==> src/rtl/fifo_burst_reader_if.sv <==
// fifo_burst_reader_if: control, FIFO read-side and output stream signals of the burst reader.
interface fifo_burst_reader_if #(
   parameter int WIDTH = 8,
   parameter int CW = 4
);
   logic start;
   logic [CW-1:0] count;
   logic fifo_deq;
   logic [WIDTH-1:0] fifo_data_out;
   logic fifo_empty;
   logic m_valid;
   logic m_ready;
   logic [WIDTH-1:0] m_data;
   logic busy;
   logic done;
   logic [CW-1:0] words_out;
   modport master (
      input start, count, fifo_data_out, fifo_empty, m_ready,
      output fifo_deq, m_valid, m_data, busy, done, words_out
   );
   modport slave (
      output start, count, fifo_data_out, fifo_empty, m_ready,
      input fifo_deq, m_valid, m_data, busy, done, words_out
   );
endinterface

==> src/rtl/fifo_burst_reader.sv <==
// fifo_burst_reader: drains a programmed number of FIFO words into a valid/ready stream
// through a 2-entry skid buffer that hides the FIFO's one-cycle read latency.
module fifo_burst_reader #(
   parameter int WIDTH = 8,
   parameter int CW = 4
) (
   input logic clk,
   input logic reset,
   fifo_burst_reader_if.master bus
);
   typedef enum logic [1:0] {IDLE, RUN, DONE} state_t;
   state_t state;
   logic [CW-1:0] remaining, total;
   logic [1:0] occ, base;
   logic inflight, pop, deq;
   logic [2:0] level;
   logic [WIDTH-1:0] b0, b1, n0, n1;
   assign pop = bus.m_valid && bus.m_ready;
   // occupancy the buffer will have once this cycle's capture and pop settle
   assign level = {1'b0, occ} + {2'b0, inflight} - {2'b0, pop};
   assign deq = state == RUN && !bus.fifo_empty && remaining != '0 && level < 3'd2;
   assign bus.fifo_deq = deq;
   assign bus.m_valid = occ != 2'd0;
   assign bus.m_data = b0;
   always_comb begin
      base = occ - {1'b0, pop};
      n0 = inflight && base == 2'd0 ? bus.fifo_data_out : pop ? b1 : b0;
      n1 = inflight && base != 2'd0 ? bus.fifo_data_out : b1;
   end
   always_ff @(posedge clk or posedge reset) begin
      if (reset) begin
         state <= IDLE;
         remaining <= '0;
         total <= '0;
         occ <= 2'd0;
         inflight <= 1'b0;
         b0 <= '0;
         b1 <= '0;
         bus.busy <= 1'b0;
         bus.done <= 1'b0;
         bus.words_out <= '0;
      end else begin
         occ <= level[1:0];
         inflight <= deq;
         b0 <= n0;
         b1 <= n1;
         if (deq) remaining <= remaining - 1'b1;
         if (pop) bus.words_out <= bus.words_out + 1'b1;
         case (state)
            IDLE: if (bus.start) begin
               remaining <= bus.count;
               total <= bus.count;
               bus.words_out <= '0;
               bus.busy <= 1'b1;
               bus.done <= bus.count == '0;
               state <= bus.count == '0 ? DONE : RUN;
            end
            RUN: if (pop && CW'(bus.words_out + 1'b1) == total) begin
               bus.done <= 1'b1;
               state <= DONE;
            end
            default: begin
               bus.busy <= 1'b0;
               bus.done <= 1'b0;
               state <= IDLE;
            end
         endcase
      end
   end
endmodule

==> src/flat_wrapper.sv <==
// flat-port wrapper written by rule: the top's interface ports become plain ports
module fifo_burst_reader_flat 
#(
   parameter int WIDTH = 8,
   parameter int CW = 4
)
  (clk, reset, bus_start, bus_count, bus_fifo_data_out, bus_fifo_empty, bus_m_ready, bus_fifo_deq, bus_m_valid, bus_m_data, bus_busy, bus_done, bus_words_out);
  fifo_burst_reader_if #(.WIDTH(WIDTH), .CW(CW)) bus_i ();
  input logic clk;
  input logic reset;
  input wire logic [$bits(bus_i.start)-1:0] bus_start;
  input wire logic [$bits(bus_i.count)-1:0] bus_count;
  input wire logic [$bits(bus_i.fifo_data_out)-1:0] bus_fifo_data_out;
  input wire logic [$bits(bus_i.fifo_empty)-1:0] bus_fifo_empty;
  input wire logic [$bits(bus_i.m_ready)-1:0] bus_m_ready;
  output wire logic [$bits(bus_i.fifo_deq)-1:0] bus_fifo_deq;
  output wire logic [$bits(bus_i.m_valid)-1:0] bus_m_valid;
  output wire logic [$bits(bus_i.m_data)-1:0] bus_m_data;
  output wire logic [$bits(bus_i.busy)-1:0] bus_busy;
  output wire logic [$bits(bus_i.done)-1:0] bus_done;
  output wire logic [$bits(bus_i.words_out)-1:0] bus_words_out;
  assign bus_i.start = bus_start;
  assign bus_i.count = bus_count;
  assign bus_i.fifo_data_out = bus_fifo_data_out;
  assign bus_i.fifo_empty = bus_fifo_empty;
  assign bus_i.m_ready = bus_m_ready;
  assign bus_fifo_deq = bus_i.fifo_deq;
  assign bus_m_valid = bus_i.m_valid;
  assign bus_m_data = bus_i.m_data;
  assign bus_busy = bus_i.busy;
  assign bus_done = bus_i.done;
  assign bus_words_out = bus_i.words_out;
  fifo_burst_reader #(.WIDTH(WIDTH), .CW(CW)) u_core (.clk(clk), .reset(reset), .bus(bus_i));
endmodule
==> config.mk <==
export PLATFORM = asap7
export DESIGN_NAME = fifo_burst_reader_flat
export DESIGN_NICKNAME = d
export VERILOG_FILES = /design/src/rtl/fifo_burst_reader_if.sv /design/src/rtl/fifo_burst_reader.sv /design/src/flat_wrapper.sv
export SDC_FILE = /design/constraint.sdc
export NUM_CORES = 1
export LEC_CHECK = 0
export BUFFER_PORTS_ARGS = -buffer_cell BUFx2_ASAP7_75t_R
export CORE_AREA = 1.5 1.5 8.2 8.4
export CORNER = TC
export CTS_BUF_LIST = BUFx8_ASAP7_75t_R
export CTS_CLUSTER_DIAMETER = 20
export DETAILED_ROUTE_END_ITERATION = 8
export DIE_AREA = 0 0 9.7 9.9
export PLACE_DENSITY_LB_ADDON = 0.3
export SYNTH_ARGS = -nofsm -noshare
export SYNTH_HDL_FRONTEND = slang
export SYNTH_SLANG_ARGS = --single-unit
==> constraint.sdc <==
# times in ps, capacitances in fF
create_clock -name clk -period 431 [get_ports clk]
set_input_delay 21.55 -clock clk [delete_from_list [all_inputs] [get_ports clk]]
set_output_delay 21.55 -clock clk [all_outputs]
set_load 2 [all_outputs]
==> metrics.cfg, run 1 <==
[timing]
setup_tns_ps=0
slew_viol_final=0
skew_ps=1.84
hold_viol_final=0
min_tclk_post_route_ps=292
max_freq_mhz=3420
setup_ws_ps=139
slew_headroom=0.504
rsz0062_at_grt=false
period_share=0.677
timing_worst_slew_pin_value_ps=159
setup_violations=0

[final_layout]
commonest_non_fill_non_tap_cell_in_the_layout=BUFx2_ASAP7_75t_R
ff_latch_area_sq_um=12.9
layout.filler_cells=242
multiInputGateArea_sq_um=12.7
nets=269
final_design_area_no_fill_sq_um=33.4
final_core_util=0.745
area_delta_synth_final_pct=21.9
commonest_non_fill_non_tap_cells_in_the_layout=BUFx2_ASAP7_75t_R, DFFASRHQNx1_ASAP7_75t_R, TIEHIx1_ASAP7_75t_R
final_layout_size_suffix_gt1_frac=0.325
insertedDiodeCount=0

[clocking]
clkTransAtPathRegs_ps=14
cts_buffers=5
cts_post_setup_buffers_inserted=0
ctsResizeCount=0
tritoncts=done
max-clock-path-buffers=2
clock_root_buffer_master=BUFx8_ASAP7_75t_R
worstSkewPairLatency_ps=47
clock_tree.htree_level_count=2
clkSinkCount=34

[pwr]
clock_power_share=0.127
p_seq_frac=0.379
powerDensity_mw_per_mm2=16500
power.switching_fraction=0.373
switching_power_mw=0.206
power.share.combinational=0.494
static-leakage-power_nw=20.5
power_report.internal_total_mw=0.346
irDropWorstVdd_uv=3510

[place]
place.detailed.hpwl_um=356
place_congestion=0.494
preCtsSetupSlack_ps=139
detailed_place.area_sq_um=31.8
io_buffer_count=32

[yosys]
synth_xor_area_frac=0.0586
synth_fa_ha_area_frac=0
synth.largest_area_cell=DFFASRHQNx1_ASAP7_75t_R
synth.cell_area_sq_um=27.4
synth-seq-area-share=0.471
register_bit_count_reported_by_yosys=34
yosysWarningCount=1
post_synth_num_cell_types=29
netlist_instances=181
yosys.area_share.simple=0.209
synth_largest_type_area_fraction=0.471
synthesis.area_per_instance_sq_um=0.151
synth-compound-area-share=0.196
synthTopCellsByArea=DFFASRHQNx1_ASAP7_75t_R, AOI211x1_ASAP7_75t_R, NAND2x1_ASAP7_75t_R
largest_family_of_logic_cells_by_synthesized_area=simple AND/OR/NAND/NOR gates

[drt]
detail_route.drc_violations=0
length_of_routed_wiring_on_m2_um=179
finalWirelength_um=481
via_count=1920
wl_m4_um=42
detail_route.first_pass.iterations=3
first_iter_violations=22
wl_m3_um=233
detail_route.wl_per_cell_um=1.59
drtAntennaViolNets=0
vias_per_cell=6.36

[critical_path]
critical_path.endpoint_type=flip-flop
worst-endpoint-arrival_ps=320
worstSetupPathType=reg2reg
timing.critical_path.required_ps=459
crit_fanout=15
timing.critical_path.cells=NAND2x1 > NAND2x1 > OR5x1 > OAI21x1
worst_path_largest_cell_delay_ps=75
startpoint_type=flip-flop
critical-path-slowest-cell=DFFASRHQNx1_ASAP7_75t_R
crit_top_cell=NAND2x1_ASAP7_75t_R

[hold_path]
hold_path_class=in2reg

[grt]
grt_remaining_overflow=0
first_global_vias=1760
gr-usage-all-layers=0.0641
grt_first_pass_wirelength_um=820
grt_start_max_net_pins=35

[status]
outcome=finished clean

[floorplan]
rows=25
die_w_um=9.70
top_level_ports=33
die_h_um=9.90
core_sq_um=44.8
initial_utilization=0.611
design.die.area_sq_um=96.0

[flow_run]
cap_violations=0

==> sequential cells by signal, summed over array words and instances (netlist names) <==
name,count
u_core.b1,8
u_core.inflight,1
u_core.state,2
u_core.remaining,4
u_core.bus.busy,1
u_core.bus.words_out,4
u_core.bus.m_data,8
u_core.total,4
u_core.occ,2
==> worst max-delay path, delay by kind of cell, from the launching register on <==
kind,cells,cell delay [ps]
AOI/OAI and AO/OA,1,14
DFF,1,75
and+or+nand+nor,3,181
==> metal layers <==
| metal | GRT usage | vias up | part of all wire |
|---|---|---|---|
| M7 | 0 | - | 0 |
| M5 | 0.0226 | 0 | 0.054 |
| M1 | - | 719 | - |
| M6 | 0 | 0 | 0 |
| M2 | 0.142 | 1044 | 0.37 |
| M3 | 0.125 | 132 | 0.48 |
| M4 | 0.0238 | 25 | 0.087 |
==> layout make-up <==
class / count / share of cell area
Multi-Input combinational cell: 116 / 0.380
Clock inverter: 2 / 0.00262
Clock buffer: 5 / 0.0262
Tap cell: 50 / 0.0437
Inverter: 20 / 0.0271
Timing Repair Buffer: 41 / 0.0900
Tie cell: 34 / 0.0445
Sequential cell: 34 / 0.386
==> stage by stage <==
stage	power (mW)	hold slack (ps)	instances
floorplan	0.444	29.4	214
global placement	0.477	48.1	287
detailed placement	0.482	48.4	287
CTS	0.553	0.200	301
global route	0.574	0.441	302
finish	0.552	1.54	302
==> kinds of logic (layout without fill, tap and decap cells) <==
kind of cell           after synthesis  after routing
AO/OA/AOI/OAI                       44             44
XOR/XNOR                            10             10
buffers and inverters               30             68
flip-flops                          34             34
other                                1             34
AND/OR/NAND/NOR                     62             62
==> Yosys cell counts <==
library cell,count
AOI211x1_ASAP7_75t_R,10
AND3x1_ASAP7_75t_R,15
NAND2x1_ASAP7_75t_R,18
AND2x2_ASAP7_75t_R,8
OR3x1_ASAP7_75t_R,3
OA211x2_ASAP7_75t_R,1
DFFASRHQNx1_ASAP7_75t_R,34
OR4x2_ASAP7_75t_R,2
OR2x2_ASAP7_75t_R,1
INVx3_ASAP7_75t_R,1
AO22x1_ASAP7_75t_R,2
AOI21x1_ASAP7_75t_R,4
NOR2x1_ASAP7_75t_R,5
INVx1_ASAP7_75t_R,19
BUFx2_ASAP7_75t_R,7
AO21x1_ASAP7_75t_R,11
BUFx4f_ASAP7_75t_R,1
AO31x2_ASAP7_75t_R,1
OA21x2_ASAP7_75t_R,12
BUFx3_ASAP7_75t_R,1
OAI21x1_ASAP7_75t_R,3
TIEHIx1_ASAP7_75t_R,1
OR4x1_ASAP7_75t_R,6
NAND3x1_ASAP7_75t_R,1
BUFx6f_ASAP7_75t_R,1
XOR2x2_ASAP7_75t_R,3
XNOR2x2_ASAP7_75t_R,7
AND4x1_ASAP7_75t_R,1
OR5x1_ASAP7_75t_R,2
==> final timing paths <==
path / startpoint / endpoint / slack (ps) / cells past startpoint
hold / removal: bus_count[2] / u_core.total[2] / 2 / 3
setup reg to reg: u_core.occ[0] / u_core.state[1] / 139 / 4
hold reg to reg: u_core.total[2] / u_core.total[2] / 61 / 1
setup / recovery: u_core.occ[0] / u_core.state[1] / 139 / 4
max in group asynchronous: reset / u_core.state[1] / 395 / 3
min in group asynchronous: reset / u_core.b1[5] / 10 / 3
==> power groups by stage <==
stage	clock, mW	combinational, mW	sequential, mW
after floorplan	0	0.246	0.198
after global placement	0	0.267	0.210
after detailed placement	0	0.271	0.211
after CTS	0.0708	0.273	0.209
after global routing	0.0737	0.288	0.212
final	0.0704	0.273	0.209
==> what timing repair did <==
item,CTS,global route
hold buffers,7,1
hold endpoints to repair,9,1
endpoints found under the setup margin,0,0
Note: power is estimated with default switching activity, not from simulation.
==> inputs of run 2 (changes only) <==
CORE_AREA = 1.5 1.5 8.5 8.7   (was 1.5 1.5 8.2 8.4)
DIE_AREA = 0 0 10 10.2   (was 0 0 9.7 9.9)
clock period = 290 ps   (was 431 ps; I/O delays follow)
==> run 2 against run 1 <==
  * Sequential cell count stayed put
  * Final area increased by 3.0%
  * Sequential power increased by 46%
  * Critical path depth did not move
  * Die area grew 6.2%
  * Clock power is 66% higher
==> metrics.cfg, run 2 (same netlist as run 1, synthesis figures left out) <==
[critical_path]
crit_fanout=8  ; -7
worst_path_largest_cell_delay_ps=78  ; +3 ps
critical-path-slowest-cell=DFFASRHQNx1_ASAP7_75t_R
worstSetupPathType=reg2out
timing.critical_path.required_ps=276  ; -183 ps
worst-endpoint-arrival_ps=266  ; -54 ps
timing.critical_path.cells=AND4x1 > OR4x1 > NOR2x1 > BUFx2
critical_path.endpoint_type=primary output
startpoint_type=flip-flop

[pwr]
power_report.internal_total_mw=0.527  ; +52%
power.share.combinational=0.500  ; +0.006
power.total_mw=0.845  ; +53%
switching_power_mw=0.318  ; +54%
irDropWorstVdd_uv=6510  ; +85%
powerDensity_mw_per_mm2=24600  ; +49%
power.switching_fraction=0.377  ; +0.00326
static-leakage-power_nw=21.7  ; +5.6%
clock_power_share=0.139  ; +0.012
p_seq_frac=0.361  ; -0.018

[drt]
wl_m4_um=45  ; +7.1%
drtAntennaViolNets=0  ; unchanged
vias_per_cell=6.21  ; -2.3%
length_of_routed_wiring_on_m2_um=169  ; -5.6%
detail_route.first_pass.iterations=6  ; +3
detail_route.drc_violations=0  ; unchanged
finalWirelength_um=499  ; +3.7%
wl_m3_um=256  ; +9.9%
first_iter_violations=55  ; +150%
via_count=1956  ; +1.9%
detail_route.wl_per_cell_um=1.58  ; -0.54%

[timing]
slew_headroom=0.653  ; +0.149
setup_tns_ps=0  ; unchanged
setup_violations=0  ; unchanged
timing_worst_slew_pin_value_ps=111  ; -47.8 ps
min_tclk_post_route_ps=280
max_freq_mhz=3570
period_share=0.967
setup_ws_ps=9.55  ; -129 ps
rsz0062_at_grt=false
hold_viol_final=0  ; unchanged
slew_viol_final=0  ; unchanged
skew_ps=2.42  ; +0.588 ps

[place]
place.detailed.hpwl_um=354  ; -0.65%
place_congestion=0.547  ; +11%
post_placement_cell_count=293  ; +2.1%
preCtsSetupSlack_ps=34.9  ; -104 ps
io_buffer_count=32  ; unchanged

[clocking]
worstSkewPairLatency_ps=47  ; about the same
tritoncts=done
clkTransAtPathRegs_ps=16  ; +2 ps
clock_root_buffer_master=BUFx8_ASAP7_75t_R
cts_buffers=5  ; unchanged
clkSinkCount=34  ; unchanged
max-clock-path-buffers=2  ; unchanged
clock_tree.htree_level_count=2  ; unchanged

[final_layout]
nets=279  ; +3.7%
insertedDiodeCount=0  ; unchanged
area_delta_synth_final_pct=25.6
final_layout_size_suffix_gt1_frac=0.361  ; +0.0358
commonest_non_fill_non_tap_cell_in_the_layout=BUFx2_ASAP7_75t_R
commonest_non_fill_non_tap_cells_in_the_layout=BUFx2_ASAP7_75t_R, DFFASRHQNx1_ASAP7_75t_R, TIEHIx1_ASAP7_75t_R
layoutNonFillerInstCount=315  ; +4.3%

[grt]
grt_first_pass_wirelength_um=835  ; +1.8%
first_global_vias=1816  ; +3.2%
gr-usage-all-layers=0.0640  ; -0.0000924
grt_start_max_net_pins=27  ; -23%
grt_remaining_overflow=0  ; unchanged

[floorplan]
rows=26  ; +4.0%
initial_utilization=0.560  ; -0.0508
die_w_um=10  ; +3.1%
top_level_ports=33  ; unchanged
core_sq_um=48.9  ; +9.1%
die_h_um=10.2  ; +3.0%
design.die.area_sq_um=102  ; +6.2%

[status]
outcome=finished clean

[flow_run]
cap_violations=0  ; unchanged

[hold_path]
hold_path_class=in2reg

[run 2: changes by cell type in the layout (fill, tap and decap cells not counted), sizes merged]
| cell | before | now |
|---|---|---|
| BUF | 46 | 56 |
| INV | 22 | 23 |
[run 2: through the flow]
stage,utilization,instance area (sq um),hold WS (ps)
floorplan,-,28.8,22.4
CTS,0.703,34.4,3.29
global placement,0.660,32.3,32.1
detailed placement,0.660,32.3,32.3
global route,0.703,34.4,4.40
finish,0.703,34.4,4.02
[run 2: cell type report]
cell class              instances  area (sq um)
clock buffers                   5         0.875
repair buffers                 51          3.79
inverters                      20         0.904
tie cells                      34          1.49
clock inverters                 3         0.248
well taps                      52          1.52
flip-flops and latches         34          12.9
multi-input cells             116          12.7
fillers                       266          14.5
[run 2: power by group through the flow]
stage	Combinational (mW)	Clock (mW)	Sequential, mW
floorplan	0.365	0	0.294
global placement	0.415	0	0.307
detailed placement	0.419	0	0.308
CTS	0.424	0.118	0.305
global route	0.445	0.123	0.310
finish	0.423	0.117	0.305
[run 2: final timing paths]
check / startpoint / to / slack (ps) / cells after the start
max in group asynchronous: reset / u_core.bus.m_data[4] / 192 / 5
min reg2reg: u_core.total[2] / u_core.total[2] / 65 / 1
max reg2reg: u_core.state[1] / u_core.remaining[2] / 33 / 4
min in group asynchronous: reset / u_core.bus.m_data[1] / 13 / 4
max: u_core.remaining[0] / bus_fifo_deq / 10 / 4
min: bus_start / u_core.state[1] / 4 / 4
[run 2: repair_timing]
item                                    4_1_cts  5_1_grt
endpoints found under the setup margin        0        0
gates resized for setup                       0        0
endpoints found under the hold margin        28        0
hold buffers                                 14        0
setup buffers                                 0        0
[run 2: worst max-delay path, delay by kind of cell, from the launching register on]
kind / cells / cell delay, ps
buffers and inverters: 1 / 26
flip-flops: 1 / 78
AND/OR/NAND/NOR: 3 / 113
[run 2: metal layers]
layer	global-route usage	share of wire	up-vias
M1	-	-	740
M2	0.136	0.34	1078
M3	0.128	0.51	112
M4	0.0215	0.090	26
M5	0.0267	0.054	0
M6	0	0	0
M7	0	0	-
==> inputs of run 3 (changes only) <==
clock period = 270 ps   (was 290 ps; I/O delays follow)
==> run 3 against run 2 <==
  * Sequential power rose by 5%
  * First-iteration DRC count shrank 38%
  * Register-to-register slack worse by 9 ps
  * Global-route usage about the same
  * Critical endpoint unchanged
  * Highest routed layer unchanged
==> metrics.cfg, run 3 (same netlist as run 1, synthesis figures left out) <==
[status]
outcome=finished clean

[place]
detailed_place.area_sq_um=32.6  ; +0.99%
place.detailed.hpwl_um=357  ; +0.99%
place_congestion=0.547  ; about the same
post_placement_cell_count=296  ; +1.0%
io_buffer_count=32  ; unchanged
preCtsSetupSlack_ps=26.3  ; -8.58 ps

[drt]
drtAntennaViolNets=0  ; unchanged
via_count=1942  ; -0.72%
vias_per_cell=6.09  ; -2.0%
detail_route.wl_per_cell_um=1.55  ; -2.0%
detail_route.drc_violations=0  ; unchanged
first_iter_violations=34  ; -38%
finalWirelength_um=495  ; -0.80%
detail_route.first_pass.iterations=2  ; -4

[timing]
skew_ps=2.46  ; +0.0396 ps
rsz0062_at_grt=false
setup_ws_ps=7.13  ; -2.42 ps
setup_violations=0  ; unchanged
min_tclk_post_route_ps=263
period_share=0.974
max_freq_mhz=3800
worst_hold_slack_ps=3.38  ; -0.634 ps
setup_tns_ps=0  ; unchanged
slew_viol_final=0  ; unchanged
hold_viol_final=0  ; unchanged
timing_worst_slew_pin_value_ps=146  ; +35.0 ps
slew_headroom=0.544  ; -0.109

[grt]
gr-usage-all-layers=0.0636  ; -0.000439
global_route.peak_usage_layer=M2
grt_use_m2=0.139  ; +0.00310
grt_util_m3=0.119  ; -0.00842
grt_first_pass_wirelength_um=835  ; unchanged
grt.m4_usage=0.0195  ; -0.00199
grt_remaining_overflow=0  ; unchanged
first_global_vias=1872  ; +3.1%
grt_start_max_net_pins=19  ; -30%

[final_layout]
area_delta_synth_final_pct=27.3
final_design_area_no_fill_sq_um=34.9  ; +1.4%
layoutNonFillerInstCount=319  ; +1.3%
commonest_non_fill_non_tap_cells_in_the_layout=BUFx2_ASAP7_75t_R, DFFASRHQNx1_ASAP7_75t_R, TIEHIx1_ASAP7_75t_R
insertedDiodeCount=0  ; unchanged
nets=283  ; +1.4%
final_layout_size_suffix_gt1_frac=0.371  ; +0.00957
commonest_non_fill_non_tap_cell_in_the_layout=BUFx2_ASAP7_75t_R

[pwr]
power.switching_fraction=0.364  ; -0.0130
power.share.combinational=0.516  ; +0.016
clock_power_share=0.138  ; about the same
irDropWorstVdd_uv=6860  ; +5.3%
p_seq_frac=0.347  ; -0.014
switching_power_mw=0.336  ; +5.4%
power_report.internal_total_mw=0.587  ; +11%
static-leakage-power_nw=22.4  ; +3.3%
powerDensity_mw_per_mm2=26500  ; +7.7%

[critical_path]
timing.critical_path.required_ps=257  ; -19 ps
worstSetupPathType=reg2out
reg2reg_setup_slack_ps=24  ; -9 ps
critical_path.endpoint_type=primary output
worst-endpoint-arrival_ps=249  ; -17 ps
timing.critical_path.from=u_core.state[1]
ff2ff_path_depth=4  ; unchanged
crit_fanout=8  ; unchanged
reg2reg_to=u_core.remaining[1]
rr_startpoint=u_core.state[1]
startpoint_type=flip-flop

[floorplan]
top_level_ports=33  ; unchanged
die_w_um=10  ; unchanged
die_h_um=10.2  ; unchanged
rows=26  ; unchanged
design.die.area_sq_um=102  ; unchanged
core_sq_um=48.9  ; unchanged
initial_utilization=0.560  ; unchanged

[hold_path]
hold_depth=4  ; unchanged
hold_path_class=in2reg
whs_endpoint=u_core.state[1]
timing.hold.worst.start=bus_start

[clocking]
tritoncts=done
clkTransAtPathRegs_ps=15  ; about the same
worstSkewPairLatency_ps=47  ; about the same
clock_root_buffer_master=BUFx8_ASAP7_75t_R
clkSinkCount=34  ; unchanged
max-clock-path-buffers=2  ; unchanged
clock_tree.htree_level_count=2  ; unchanged
cts_buffers=5  ; unchanged

[flow_run]
cap_violations=0  ; unchanged

run 3: power by group through the flow:
stage | Sequential [mW] | Clock, mW | Combinational (mW)
after floorplan | 0.316 | 0 | 0.392
after global placement | 0.323 | 0 | 0.461
after detailed placement | 0.324 | 0 | 0.464
after CTS | 0.321 | 0.128 | 0.474
after global routing | 0.325 | 0.133 | 0.499
final | 0.320 | 0.127 | 0.476
run 3: routing by layer:
layer  share of wire  vias to the layer above  wire [um]
M3              0.48                      114        237
M5             0.071                        0         35
M7                 0                        -          0
M2              0.36                     1051        179
M1                 -                      748          -
M6                 0                        0          0
M4             0.085                       29         42
run 3: through the flow:
step / total power, mW / utilization
6_report: 0.923 / 0.713
5_1_grt: 0.957 / 0.713
4_1_cts: 0.923 / 0.711
3_5_place_dp: 0.788 / 0.666
3_3_place_gp: 0.784 / 0.666
2_1_floorplan: 0.709 / -
run 3: area by class of cell:
class,instances,area (sq um)
fill,274,14.0
sequential,34,12.9
multi-input combinational,116,12.7
timing repair buffer,55,4.21
tap,52,1.52
tie,34,1.49
clock buffer,6,1.05
inverter,20,0.904
clock inverter,2,0.102
run 3: worst max path at each step:
stage | end | slack (ps) | cells after the start
2_1_floorplan | u_core.b1[0] | 29 | 6
3_3_place_gp | u_core.remaining[3] | 29 | 4
3_5_place_dp | u_core.remaining[1] | 26 | 4
4_1_cts | bus_fifo_deq | 1 | 4
5_1_grt | bus_fifo_deq | 0.3 | 4
6_report | bus_fifo_deq | 7 | 4
run 3: what timing repair did:
action / in CTS / in global routing
endpoints found under the setup margin: 1 / 1
setup buffers: 1 / 1
pin swaps: 0 / 0
hold buffers: 13 / 0
gates resized for setup: 0 / 1
endpoints found under the hold margin: 21 / 0
gates cloned: 0 / 0
run 3: critical path, cell delays in order, from the launching register on:
cell and delay (ps):
DFFASRHQNx1_ASAP7_75t_R 84, INVx3_ASAP7_75t_R 15, OR4x2_ASAP7_75t_R 57, NOR2x1_ASAP7_75t_R 19, BUFx2_ASAP7_75t_R 25
